--- src/rtl/ctrl_pkg.sv ---
// ctrl_pkg: shared definitions for the RV32 control unit.
//   CTRL_W and field bit positions of the 12-bit control word,
//   opcode[6:2] constants, decoded control-word constants and
//   the halt FSM state encoding.
package ctrl_pkg;

    localparam int CTRL_W = 12;

    // Control word field positions (MSB to LSB)
    localparam int BIT_BRANCH   = 11;
    localparam int BIT_MEMREAD  = 10;
    localparam int BIT_MEMTOREG = 9;
    localparam int BIT_ALUOP_HI = 8;
    localparam int BIT_ALUOP_LO = 7;
    localparam int BIT_MEMWRITE = 6;
    localparam int BIT_ALUSRC   = 5;
    localparam int BIT_REGWRITE = 4;
    localparam int BIT_ITYPE    = 3;
    localparam int BIT_AJ_HI    = 2;
    localparam int BIT_AJ_LO    = 1;
    localparam int BIT_LUI      = 0;

    // opcode[6:2]
    localparam logic [4:0] OP_R      = 5'b01100;
    localparam logic [4:0] OP_LOAD   = 5'b00000;
    localparam logic [4:0] OP_STORE  = 5'b01000;
    localparam logic [4:0] OP_BRANCH = 5'b11000;
    localparam logic [4:0] OP_IMM    = 5'b00100;
    localparam logic [4:0] OP_JAL    = 5'b11011;
    localparam logic [4:0] OP_JALR   = 5'b11001;
    localparam logic [4:0] OP_AUIPC  = 5'b00101;
    localparam logic [4:0] OP_LUI    = 5'b01101;
    localparam logic [4:0] OP_SYSTEM = 5'b11100;

    // Decoded control words
    localparam logic [CTRL_W-1:0] CW_R      = 12'h110;
    localparam logic [CTRL_W-1:0] CW_LOAD   = 12'h630;
    localparam logic [CTRL_W-1:0] CW_STORE  = 12'h260;
    localparam logic [CTRL_W-1:0] CW_BRANCH = 12'h880;
    localparam logic [CTRL_W-1:0] CW_IMM    = 12'h138;
    localparam logic [CTRL_W-1:0] CW_JAL    = 12'h9B2;
    localparam logic [CTRL_W-1:0] CW_JALR   = 12'h932;
    localparam logic [CTRL_W-1:0] CW_AUIPC  = 12'h036;
    localparam logic [CTRL_W-1:0] CW_LUI    = 12'h131;

    typedef enum logic [1:0] {
        ST_RUN    = 2'd0,
        ST_DRAIN  = 2'd1,
        ST_HALTED = 2'd2
    } state_t;

endpackage

--- src/rtl/control_decode.sv ---
// control_decode: combinational opcode[6:2] -> control word decoder.
//   opcode  in  5   instruction bits [6:2]
//   ctrl    out 12  decoded control word (0 for system/illegal)
//   sys     out 1   system (halt) instruction
//   illegal out 1   opcode not recognised
module control_decode
    import ctrl_pkg::*;
#(
    parameter int SUPPORT_SYSTEM = 1
) (
    input  logic [4:0]        opcode,
    output logic [CTRL_W-1:0] ctrl,
    output logic              sys,
    output logic              illegal
);

    always_comb begin
        ctrl    = '0;
        sys     = 1'b0;
        illegal = 1'b0;
        case (opcode)
            OP_R:      ctrl = CW_R;
            OP_LOAD:   ctrl = CW_LOAD;
            OP_STORE:  ctrl = CW_STORE;
            OP_BRANCH: ctrl = CW_BRANCH;
            OP_IMM:    ctrl = CW_IMM;
            OP_JAL:    ctrl = CW_JAL;
            OP_JALR:   ctrl = CW_JALR;
            OP_AUIPC:  ctrl = CW_AUIPC;
            OP_LUI:    ctrl = CW_LUI;
            OP_SYSTEM: begin
                if (SUPPORT_SYSTEM != 0) sys = 1'b1;
                else                     illegal = 1'b1;
            end
            default:   illegal = 1'b1;
        endcase
    end

endmodule

--- src/rtl/pipelined_control_unit.sv ---
// pipelined_control_unit: decodes opcode[6:2] and carries the control word
// through PIPE_DEPTH registered stages with per-stage valid, handling
// stall (bubble into stage 0), flush of the FLUSH_DEPTH youngest stages and
// a system-halt FSM (RUN -> DRAIN -> HALTED -> RUN on resume).
//   clk, rst    clock (rising), asynchronous active-high reset
//   in_valid    IF/ID holds a real instruction
//   opcode      instruction bits [6:2]
//   stall       insert bubble into stage 0
//   flush       clear stages 0..FLUSH_DEPTH-1
//   resume      leave HALTED
//   ctrl_pipe   stage k control word at [12k+11:12k]
//   valid_pipe  per-stage valid
//   illegal     one-cycle pulse after an illegal opcode is accepted
//   halt_req    freeze PC/IF-ID (state != RUN)
//   halted      state == HALTED
module pipelined_control_unit
    import ctrl_pkg::*;
#(
    parameter int PIPE_DEPTH     = 3,
    parameter int FLUSH_DEPTH    = 2,
    parameter int SUPPORT_SYSTEM = 1
) (
    input  logic                         clk,
    input  logic                         rst,
    input  logic                         in_valid,
    input  logic [4:0]                   opcode,
    input  logic                         stall,
    input  logic                         flush,
    input  logic                         resume,
    output logic [PIPE_DEPTH*CTRL_W-1:0] ctrl_pipe,
    output logic [PIPE_DEPTH-1:0]        valid_pipe,
    output logic                         illegal,
    output logic                         halt_req,
    output logic                         halted
);

    localparam logic [PIPE_DEPTH-1:0] FLUSH_MASK = PIPE_DEPTH'((1 << FLUSH_DEPTH) - 1);

    logic [PIPE_DEPTH-1:0][CTRL_W-1:0] ctrl_q, ctrl_d;
    logic [PIPE_DEPTH-1:0]             valid_q, valid_d;
    logic [PIPE_DEPTH-1:0]             sys_q, sys_d;

    logic [CTRL_W-1:0] dec_ctrl;
    logic              dec_sys;
    logic              dec_illegal;

    state_t state, state_d;

    logic accept;
    logic load;
    logic sys_flushed;

    control_decode #(
        .SUPPORT_SYSTEM(SUPPORT_SYSTEM)
    ) u_decode (
        .opcode  (opcode),
        .ctrl    (dec_ctrl),
        .sys     (dec_sys),
        .illegal (dec_illegal)
    );

    assign accept = (state == ST_RUN) && in_valid && !stall && !flush;
    // Illegal opcodes are accepted (for the pulse) but enter as a bubble
    assign load   = accept && !dec_illegal;

    // The halt instruction was in a flushed stage: the drain is cancelled
    assign sys_flushed = flush && ((sys_q & FLUSH_MASK) != '0);

    always_comb begin
        ctrl_d  = '0;
        valid_d = '0;
        sys_d   = '0;
        if (load) begin
            ctrl_d[0]  = dec_ctrl;
            valid_d[0] = 1'b1;
            sys_d[0]   = dec_sys;
        end
        for (int unsigned k = 1; k < PIPE_DEPTH; k++) begin
            ctrl_d[k]  = ctrl_q[k-1];
            valid_d[k] = valid_q[k-1];
            sys_d[k]   = sys_q[k-1];
        end
        if (flush) begin
            for (int unsigned k = 0; k < FLUSH_DEPTH; k++) begin
                ctrl_d[k]  = '0;
                valid_d[k] = 1'b0;
                sys_d[k]   = 1'b0;
            end
        end
    end

    always_comb begin
        state_d = state;
        case (state)
            ST_RUN: begin
                if (load && dec_sys) state_d = ST_DRAIN;
            end
            ST_DRAIN: begin
                if (sys_flushed)          state_d = ST_RUN;
                else if (valid_d == '0)   state_d = ST_HALTED;
            end
            ST_HALTED: begin
                if (resume) state_d = ST_RUN;
            end
            default: state_d = ST_RUN;
        endcase
    end

    always_ff @(posedge clk or posedge rst) begin
        if (rst) begin
            ctrl_q   <= '0;
            valid_q  <= '0;
            sys_q    <= '0;
            illegal  <= 1'b0;
            state    <= ST_RUN;
            halt_req <= 1'b0;
            halted   <= 1'b0;
        end else begin
            ctrl_q   <= ctrl_d;
            valid_q  <= valid_d;
            sys_q    <= sys_d;
            illegal  <= accept && dec_illegal;
            state    <= state_d;
            halt_req <= (state_d != ST_RUN);
            halted   <= (state_d == ST_HALTED);
        end
    end

    assign ctrl_pipe  = ctrl_q;
    assign valid_pipe = valid_q;

endmodule

--- config.mk ---
export PLATFORM = asap7
export DESIGN_NAME = pipelined_control_unit
export DESIGN_NICKNAME = d
export VERILOG_FILES = /design/src/rtl/ctrl_pkg.sv /design/src/rtl/control_decode.sv /design/src/rtl/pipelined_control_unit.sv
export SDC_FILE = /design/constraint.sdc
export NUM_CORES = 1
export LEC_CHECK = 0
export ABC_AREA = 0
export BUFFER_PORTS_ARGS = -buffer_cell BUFx2_ASAP7_75t_R
export CAP_MARGIN = 15
export CORE_ASPECT_RATIO = 1.1
export CORE_MARGIN = 2
export CORE_UTILIZATION = 24
export CORNER = BC
export DETAILED_ROUTE_END_ITERATION = 10
export PLACE_DENSITY_LB_ADDON = 0.08
export SLEW_MARGIN = 20
export SYNTH_ARGS = -nofsm -noshare
export SYNTH_HDL_FRONTEND = slang
export SYNTH_SLANG_ARGS = --single-unit
--- constraint.sdc ---
# times in ps, capacitances in fF
create_clock -name clk -period 363 [get_ports clk]
set_input_delay 90.75 -clock clk [delete_from_list [all_inputs] [get_ports clk]]
set_output_delay 90.75 -clock clk [all_outputs]
set_load 5 [all_outputs]
* Word level (Yosys, flattened, before mapping)
Index checks and enable logic that the tools add are counted.
** Word-level totals
- Output and inout bits :: 42
- Logic and storage cells :: 50
- Register bits after elaboration :: 46
** Cells by class
- Reduce and logical (&&, ||, !) cells :: 15
- Eq/ne operators :: 12
- Muxes and demuxes :: 14
** Operators by type and width (number)
- $pmux 12 s9 :: 1
- $mux 24 :: 1
- $eq 5x5->1 const B :: 4
- $eq 5x4->1 const B :: 3
- $mux 12 :: 1
- $mux 2 :: 6
- $eq 5x3->1 const B :: 2
- $reduce_or 10->1 :: 1
- $logic_and 1x1->1 :: 7
- $pmux 2 s3 :: 1
- $logic_not 5->1 :: 1
- $eq 2x2->1 const B :: 2
- $mux 1 :: 4
- $logic_not 3->1 :: 1
- $reduce_bool 3->1 :: 1
- $eq 2x1->1 const B :: 1
- $logic_not 1->1 :: 2
- $logic_not 2->1 :: 1
- $reduce_bool 2->1 :: 1

* Longest topological paths before layout
Gate-level depths: netlist of the first run.
- Depth in word-level cells :: 12
- Mapped depth :: 6
- Mapped depth without buffers :: 4

* Modules after synthesis
A second synthesis of the first run with hierarchy kept.
** Unflattened totals
- Cell total of the unflattened synthesis :: 184
- Area total of the unflattened synthesis :: 28.271 sq um
** By module, submodules not included
- pipelined_control_unit :: area an instance 24.830 sq um, seq. area each 17.059 sq um, cells each 146, instances 1
- control_decode :: area an instance 3.441 sq um, seq. area each 0.000 sq um, cells each 38, instances 1

* Worst setup path after synthesis of the first run
Ideal clock, no wire load.
- Path type :: input port to flip-flop
- From :: in flush
- To :: reg ctrl_q (netlist bit ctrl_pipe[0])
- Arrival :: 187.7 ps
- Setup slack :: 160.2 ps
- Data required time :: 347.9 ps
- Stages :: 5
- Path through :: BUFx6f NOR2x1 AND4x2 BUFx4f AND5x1
** RTL lines
- start: declaration :: line pipelined_control_unit.sv:28 : input logic flush,
- end signal: assignment :: line pipelined_control_unit.sv:119 : ctrl_q <= ctrl_d;
- end: declaration :: line pipelined_control_unit.sv:39 : logic [PIPE_DEPTH-1:0][CTRL_W-1:0] ctrl_q, ctrl_d;

* Final worst setup path of the first run
- From :: reg halted
- To :: out halted
** RTL lines
- start: declaration :: line pipelined_control_unit.sv:34 : output logic halted
- start signal: assignment :: line pipelined_control_unit.sv:125 : halted <= (state_d == ST_HALTED);
No word-level cell between the ends.

==> run_results.csv, run 1 <==
group,metric,value,unit
worst_setup_path,crit_chain,"INVx1 -> BUFx2",
worst_setup_path,rr_endpoint,"ctrl_pipe[10]",
worst_setup_path,r2r_slack,208,ps
timing,tns,0,ps
worst_setup_path,cp.required,272,ps
cells_and_area,syn_to_final_growth,29.0,%
floorplanning,initial_core_util,25.2,%
clock_tree,clockBufferDepth,2,
global_route,grt.overflow.total,0,
logic_synthesis,async_reset_ff_share,100,%
logic_synthesis,synth_ff_type,"DFFASRHQNx1",
timing,fmaxAchievable,4.62,GHz
worst_setup_path,cpMaxStageDelayCell,"DFFASRHQNx1",
placement,dp.cells,326,
timing,fin_crit,216,ps
logic_synthesis,ys_warn_count,1,
placement,dpl.hpwl,381,µm
timing,worstMarginPinSlew,105,ps
logic_synthesis,yosysUniqueCellTypes,22,
logic_synthesis,yosysSeqAreaShare,65.5,%
clock_tree,cts_root_buffer,"BUFx2",
cells_and_area,finalNetCount,266,
drt,wire_per_inst,1.45,µm
timing,relSlewSlack,67.0,%
global_route,grt_max_degree,46,
worst_hold_path,hold_end,"ctrl_pipe[28]",
logic_synthesis,synth_comb_area_leader,"simple AND/OR/NAND/NOR gates",
pwr,p_leak,13.0,nW
clock_tree,cts_setup_buffers,0,
drt,drc,0,
clock_tree,cts_max_level,2,
pwr,irDropWorstVdd,0.00271,V
floorplanning,io_pins,53,
clock_tree,postCtsHoldBufs,0,
drt,drt-initial-drc-count,42,
cells_and_area,diodes,0,
timing,rsz0062_at_grt,"no",
worst_hold_path,hp-start,"ctrl_pipe[16]",
worst_setup_path,critPathBufInv,2,
timing,hold_viol,0,
logic_synthesis,syn_avg_cell_area,0.154,µm²
clock_tree,clock-sinks,45,
placement,gp_congestion,0.490,
outcome,status,"completed",
drt,via_per_inst,4.49,
logic_synthesis,synth_compound_area_share,4.82,%
global_route,grt_pass1_wl,786,µm
logic_synthesis,synth_top_cell_area_share,65.5,%
logic_synthesis,synth.cell_area,26.0,µm²
clock_tree,post_cts_resize_count,0,
drt,antenna_left,0,
timing,final.period_utilization,59.6,%
logic_synthesis,synth.area.top_cells,"DFFASRHQNx1 (66%), INVx1 (8.4%), NOR2x1 (6.4%)",
cells_and_area,layout-drive-gt1-share,29.7,%
global_route,grt_pass1_vias,1441,
cells_and_area,stdcell_count,334,
cells_and_area,final_util,32.5,%
floorplanning,rows,39,
clock_tree,cts_tree,"built",
worst_setup_path,critPathLaunchType,"flop",
floorplanning,die_h,14.9,µm
worst_setup_path,crit_family,"flip-flops",
logic_synthesis,synthXorXnorAreaFrac,0,%
worst_setup_path,crit_fanout,3,
drt,routed_wl,484,µm
timing,slew_viol_final,0,
worst_setup_path,startpoint,"halted",
worst_setup_path,cp-end-kind,"primary output",
clock_tree,insertion_delay,40,ps
timing,setup_viol,0,
logic_synthesis,synth_cells,169,
logic_synthesis,synth.most_common_cell,"INVx1",
clock_tree,clk_pin_slew,28,ps
timing,clock_skew,3.36,ps
worst_setup_path,r2r_start,"state[0]",
floorplanning,die_w,13.9,µm
global_route,globalRouteTotalUtil,3.01,%
pwr,powerDensity,7380,nW/µm²
logic_synthesis,synth_common_cells,"INVx1 (50), DFFASRHQNx1 (45), NOR2x1 (19)",
placement,io_buffer_count,52,
worst_setup_path,critPathMaxStageDelay,47,ps
worst_setup_path,crit_type,"flop to primary output",
worst_setup_path,cp_data_arrival_time,126,ps
logic_synthesis,yosys.area_share.simple,15.6,%
logic_synthesis,synthAdderAreaFrac,0,%
floorplanning,core,103,µm²
logic_synthesis,ys_seq_elements,45,
drt,routed-via-count,1500,
flow_run,max_cap_viol_count,0,
worst_hold_path,hold_path_class,"flop to flop",
drt,drtPass1Iterations,2,
logic_synthesis,yosys.area.top_type,"DFFASRHQNx1",
floorplanning,fp.dieArea,208,µm²
worst_setup_path,rr_worst_depth,3,
worst_hold_path,whs_path_depth,1,
clock_tree,cts_buffers,5,
-- where the power goes --
part           total [mW]  switching (mW)  internal, mW  leakage [nW]
sequential          0.104        0.000658         0.103          4.48
clock               0.117          0.0580        0.0595         0.718
combinational      0.0268          0.0195       0.00729          7.79
-- routing by layer --
metal	up-vias	GRT usage, %	part of all wire, %	routed length (µm)
M7	-	0	0	0
M6	0	0	0	0
M5	0	1.61	6.4	31
M4	36	1.78	8.7	42
M3	78	5.62	47	228
M2	784	5.89	37	181
M1	602	-	-	-
-- worst max-delay path by stage --
| stage | end | depth (start not counted) |
|---|---|---|
| floorplan | ctrl_pipe[0] | 5 |
| global placement | ctrl_pipe[10] | 5 |
| detailed placement | ctrl_pipe[10] | 5 |
| CTS | halted | 2 |
| global route | halted | 2 |
| finish | halted | 2 |
-- cells by family (layout without fill, tap and decap cells) --
family,after synthesis,after routing
buffers and inverters,68,111
flip-flops,45,45
other,1,45
AO/OA/AOI/OAI,12,12
AND/OR/NAND/NOR,43,43
-- through the flow --
step / total power, mW / hold WS [ps] / worst slack [ps] / instance area (µm²)
5_1_grt: 0.261 / 29.4 / 139 / 33.6
6_report: 0.248 / 30.4 / 147 / 33.6
4_1_cts: 0.253 / 30.2 / 144 / 33.6
2_1_floorplan: 0.129 / 32.4 / 160 / 28.0
3_3_place_gp: 0.135 / 32.6 / 121 / 32.7
3_5_place_dp: 0.134 / 32.8 / 120 / 32.7
-- area by class of cell --
cell class	count	area (µm²)
fill	544	69.9
sequential	45	17.1
multi-input combinational	55	5.32
timing repair buffer	53	3.88
tap	78	2.27
inverter	50	2.19
tie	45	1.97
clock buffer	8	0.904
-- registers in the layout, indices dropped and copies added (netlist names) --
signal      count
halted          1
halt_req        1
ctrl_pipe      36
state           1
sys_q           2
valid_pipe      3
illegal         1
-- cell usage in the layout (no fill, tap or decap), types with 3 or more instances in the layout --
master,instances
DFFASRHQNx1,45
AO21x1,5
INVx1,50
TIEHIx1,45
OA21x2,3
AND2x2,5
NOR2x1,19
BUFx2,58
AND3x1,8
No activity file was read; power rests on OpenSTA's default activity.
==> run 2, diff against run 1 <==
clock period = 227 ps   (was 363 ps; I/O delays follow)
==> run 2 against run 1 <==
- total power increased by 43%
- sequential power increased by 60%
- count of clock-buffer cells in the layout decreased by 1
- critical path depth unchanged
- global-route usage about the same
- die area unchanged
- highest routed layer unchanged
- combinational power increased by 63%
- via count increased by 2.3%
- wire length increased by 0.83%
- critical path type unchanged
- clock power increased by 23%
- first-iteration DRC count increased by 31%
==> run_results.csv, run 2 (synthesized netlist as in run 1, its figures left out) <==
group,metric,value,unit
clock_tree,cts_tree,"built",
timing,final.period_utilization,79.3,%
floorplanning,fp.dieArea,208,µm²
global_route,grt_max_degree,46,
clock_tree,insertion_delay,40,ps
worst_setup_path,crit_chain,"INVx1 -> BUFx2",
cells_and_area,diodes,0,
floorplanning,core,103,µm²
worst_setup_path,cp-end-kind,"primary output",
cells_and_area,fill_cells,541,
placement,io_buffer_count,52,
timing,rsz0062_at_grt,"no",
global_route,globalRouteTotalUtil,3.05,%
drt,wire_per_inst,1.46,µm
floorplanning,die_h,14.9,µm
clock_tree,cts_max_level,2,
drt,drc,0,
cells_and_area,final_util,32.3,%
floorplanning,die_w,13.9,µm
outcome,status,"completed",
placement,dpl.hpwl,379,µm
pwr,irDropWorstVdd,0.00256,V
cells_and_area,syn_to_final_growth,28.2,%
drt,antenna_left,0,
clock_tree,clk_pin_slew,27,ps
clock_tree,cts_setup_buffers,0,
worst_setup_path,cp_data_arrival_time,123,ps
drt,routed-via-count,1535,
drt,routed_wl,488,µm
global_route,grt.overflow.total,0,
cells_and_area,largest_register_ffs,36,
timing,setup_viol,0,
cells_and_area,fin_area,33.4,µm²
floorplanning,io_pins,53,
cells_and_area,layout_common_cells,"BUFx2 (58), INVx1 (50), DFFASRHQNx1 (45), TIEHIx1 (45), NOR2x1 (19)",
placement,pre_cts_ws,44.4,ps
drt,drtPass1Iterations,2,
cells_and_area,finalNetCount,267,
worst_setup_path,cpMaxStageDelayCell,"DFFASRHQNx1",
clock_tree,clock-sinks,45,
clock_tree,cts_buffers,5,
clock_tree,clockBufferDepth,2,
timing,fin_crit,180,ps
worst_setup_path,r2r_slack,71,ps
floorplanning,rows,39,
timing,slew_viol_final,0,
drt,via_per_inst,4.60,
timing,clock_skew,3.83,ps
pwr,powerDensity,10600,nW/µm²
worst_setup_path,crit_type,"flop to primary output",
worst_setup_path,critPathMaxStageDelay,46,ps
clock_tree,postCtsHoldBufs,0,
timing,setup_slack,47.0,ps
worst_setup_path,crit_fanout,3,
worst_setup_path,crit_family,"flip-flops",
clock_tree,cts_root_buffer,"BUFx2",
floorplanning,initial_core_util,25.2,%
timing,relSlewSlack,60.7,%
timing,tns,0,ps
drt,drt-initial-drc-count,55,
timing,fmaxAchievable,5.55,GHz
cells_and_area,mostFrequentLayoutCell,"BUFx2",
clock_tree,post_cts_resize_count,0,
flow_run,max_cap_viol_count,0,
worst_setup_path,cp.required,170,ps
timing,hold_viol,0,
placement,place_area,32.8,µm²
global_route,grt_pass1_vias,1528,
worst_setup_path,critPathLaunchType,"flop",
timing,worstMarginPinSlew,126,ps
global_route,grt_pass1_wl,801,µm
worst_setup_path,critPathBufInv,2,
worst_hold_path,hold_path_class,"flop to flop",
placement,gp_congestion,0.486,
cells_and_area,layout-drive-gt1-share,29.7,%
pwr,p_leak,12.8,nW
run 2: changes by cell type in the layout (fill, tap and decap cells not counted):
cell    change
BUFx8       +1
BUFx3       +1
BUFx12      -2
run 2: layout make-up:
type / instances / area, µm² / share of cell area, %
inverters: 50 / 2.19 / 6.55
clock buffers: 7 / 0.612 / 1.83
well taps: 78 / 2.27 / 6.81
multi-input cells: 55 / 5.32 / 15.9
tie cells: 45 / 1.97 / 5.90
flip-flops and latches: 45 / 17.1 / 51.1
repair buffers: 54 / 3.97 / 11.9
run 2: power by group:
part	total (mW)	internal (mW)	switching, mW	leakage [nW]
Combinational	0.0436	0.0121	0.0315	7.86
Clock	0.144	0.0553	0.0888	0.413
Sequential	0.166	0.165	0.00105	4.48
Total	0.354	0.232	0.121	12.8
run 2: metal layers:
| layer | vias up | wire, µm | global-route usage (%) |
|---|---|---|---|
| M7 | - | 0 | 0 |
| M6 | 0 | 0 | 0 |
| M5 | 0 | 28 | 1.49 |
| M4 | 34 | 41 | 1.78 |
| M3 | 78 | 230 | 5.76 |
| M2 | 820 | 188 | 6.01 |
| M1 | 603 | - | - |
run 2: worst reg2reg max path, stage delays in order, from the launching register on:
cell	delay, ps
DFFASRHQNx1	50
AND4x2	42
AND3x1	31
AND3x1	20
run 2: stage by stage:
stage,power [mW],instances,hold slack [ps]
floorplan,0.206,213,32.4
global placement,0.216,327,32.7
detailed placement,0.216,327,33.0
CTS,0.362,334,29.3
global route,0.374,334,28.2
finish,0.354,334,31.7
run 2: path summary, 6_finish.rpt:
check	from	end	depth (start not counted)
min in group asynchronous	rst	ctrl_pipe[24]	3
setup / recovery	halted	halted	2
max in group asynchronous	rst	sys_q[0]	3
hold / removal	ctrl_pipe[14]	ctrl_pipe[26]	1
hold reg to reg	ctrl_pipe[14]	ctrl_pipe[26]	1
setup reg to reg	state[0]	ctrl_pipe[10]	3
==> run 3, diff against run 2 <==
clock period = 170 ps   (was 227 ps; I/O delays follow)
==> run 3 against run 2 <==
- clock skew is 0.77 ps lower
- count of clock-buffer cells in the layout is 1 higher
- global-route usage hardly changed
- first-iteration DRC count is 64% lower
- critical path depth stayed put
- worst setup slack worse by 40 ps
- sequential share of layout area is 0.49 points lower
- final area is 0.96% higher
- combinational power is 37% higher
- core utilization is 0.31 points higher
- flip-flop and latch count stayed put
- sequential power is 33% higher
- largest cell class unchanged
- largest power group unchanged
==> run_results.csv, run 3 (synthesized netlist as in run 1, its figures left out) <==
group,metric,value,unit
placement,io_buffer_count,52,
cells_and_area,diodes,0,
cells_and_area,finalNetCount,270,
clock_tree,clk_pin_slew,27,ps
worst_setup_path,cp-end-kind,"primary output",
timing,fmaxAchievable,6.13,GHz
pwr,irDropWorstVdd,0.00297,V
placement,gp_congestion,0.494,
pwr,p_leak,13.1,nW
cells_and_area,layout-drive-gt1-share,30.8,%
global_route,grt_max_degree,46,
timing,hold_ws,14.0,ps
global_route,grt_pass1_wl,787,µm
cells_and_area,mostFrequentLayoutCell,"BUFx2",
floorplanning,initial_core_util,25.2,%
timing,worstMarginPinSlew,82.7,ps
clock_tree,cts_buffers,5,
clock_tree,insertion_delay,39,ps
floorplanning,core,103,µm²
placement,pre_cts_ws,8.57,ps
timing,tns,0,ps
timing,slew_viol_final,0,
worst_setup_path,cp.required,128,ps
global_route,globalRouteTotalUtil,3.03,%
placement,dpl.hpwl,387,µm
drt,drtPass1Iterations,2,
drt,routed-via-count,1523,
timing,fin_crit,163,ps
timing,setup_slack,6.89,ps
drt,antenna_left,0,
clock_tree,cts_tree,"built",
floorplanning,rows,39,
global_route,grt_pass1_vias,1451,
drt,via_per_inst,4.51,
clock_tree,clockBufferDepth,2,
timing,clock_skew,3.06,ps
global_route,grt.overflow.total,0,
worst_setup_path,crit_fanout,3,
cells_and_area,seqCellArea,17.1,µm²
flow_run,max_cap_viol_count,0,
clock_tree,postCtsHoldBufs,0,
cells_and_area,final_util,32.6,%
outcome,status,"completed",
cells_and_area,layout_common_cells,"BUFx2 (58), INVx1 (50), DFFASRHQNx1 (45), TIEHIx1 (45), NOR2x1 (19)",
pwr,finalPower,0.463,mW
cells_and_area,stdcell_count,338,
worst_setup_path,rr_worst_depth,3,
cells_and_area,multiInputGateArea,5.32,µm²
clock_tree,cts_max_level,2,
worst_setup_path,critPathLaunchType,"flop",
timing,rsz0062_at_grt,"no",
timing,final.period_utilization,95.9,%
worst_setup_path,cp_data_arrival_time,121,ps
drt,drt-initial-drc-count,20,
floorplanning,die_h,14.9,µm
placement,dp.cells,329,
cells_and_area,largest_register_ffs,36,
pwr,powerDensity,13700,nW/µm²
timing,setup_viol,0,
cells_and_area,fin_area,33.7,µm²
worst_setup_path,r2r_slack,21,ps
timing,hold_viol,0,
cells_and_area,fill_cells,530,
floorplanning,fp.dieArea,208,µm²
floorplanning,io_pins,53,
drt,routed_wl,489,µm
timing,relSlewSlack,74.2,%
worst_setup_path,rr_endpoint,"ctrl_pipe[10]",
cells_and_area,syn_to_final_growth,29.5,%
worst_hold_path,hold_path_class,"input pin to asynchronous set/reset pin",
drt,drc,0,
drt,wire_per_inst,1.45,µm
clock_tree,cts_root_buffer,"BUFx2",
floorplanning,die_w,13.9,µm
worst_setup_path,r2r_start,"state[0]",
worst_setup_path,crit_type,"flop to primary output",
clock_tree,clock-sinks,45,
placement,place_area,33.0,µm²
==> run 3: cell count changes in the layout (fill, tap and decap cells not counted) <==
cell,delta
BUFx6f,+1
BUFx8,-1
BUFx3,+4
==> run 3: repair_timing <==
item,CTS,global route
gates resized for setup,0,2
setup buffers,0,1
setup endpoints to repair,0,3
==> run 3: worst max-delay path, cell delays in order, from the launching register on <==
cell	delay, ps
DFFASRHQNx1	46
INVx1	15
BUFx3	19
==> run 3: area by class of cell <==
| type | count | area share, % |
|---|---|---|
| sequential | 45 | 50.6 |
| multi-input combinational | 55 | 15.8 |
| timing repair buffer | 57 | 12.8 |
| tap | 78 | 6.75 |
| inverter | 50 | 6.49 |
| tie | 45 | 5.84 |
| clock buffer | 8 | 1.73 |
==> run 3: worst max path at each step <==
stage           start  depth (start not counted)  slack [ps]             to
4_1_cts        halted                          2           2         halted
2_1_floorplan   flush                          5          15   ctrl_pipe[0]
3_5_place_dp    flush                          5           9  ctrl_pipe[10]
6_report       halted                          2           7         halted
5_1_grt        halted                          2         0.3         halted
3_3_place_gp    flush                          5           9  ctrl_pipe[10]
==> run 3: layer usage <==
metal  global-route usage (%)  wire, µm
M7                          0         0
M6                          0         0
M2                       6.11       191
M3                       5.60       228
M5                       1.47        28
M4                       1.78        42
==> run 3: power by group <==
part / switching [mW] / internal, mW
registers: 0.00141 / 0.220
clock network: 0.119 / 0.0622
logic: 0.0420 / 0.0178
total: 0.163 / 0.300
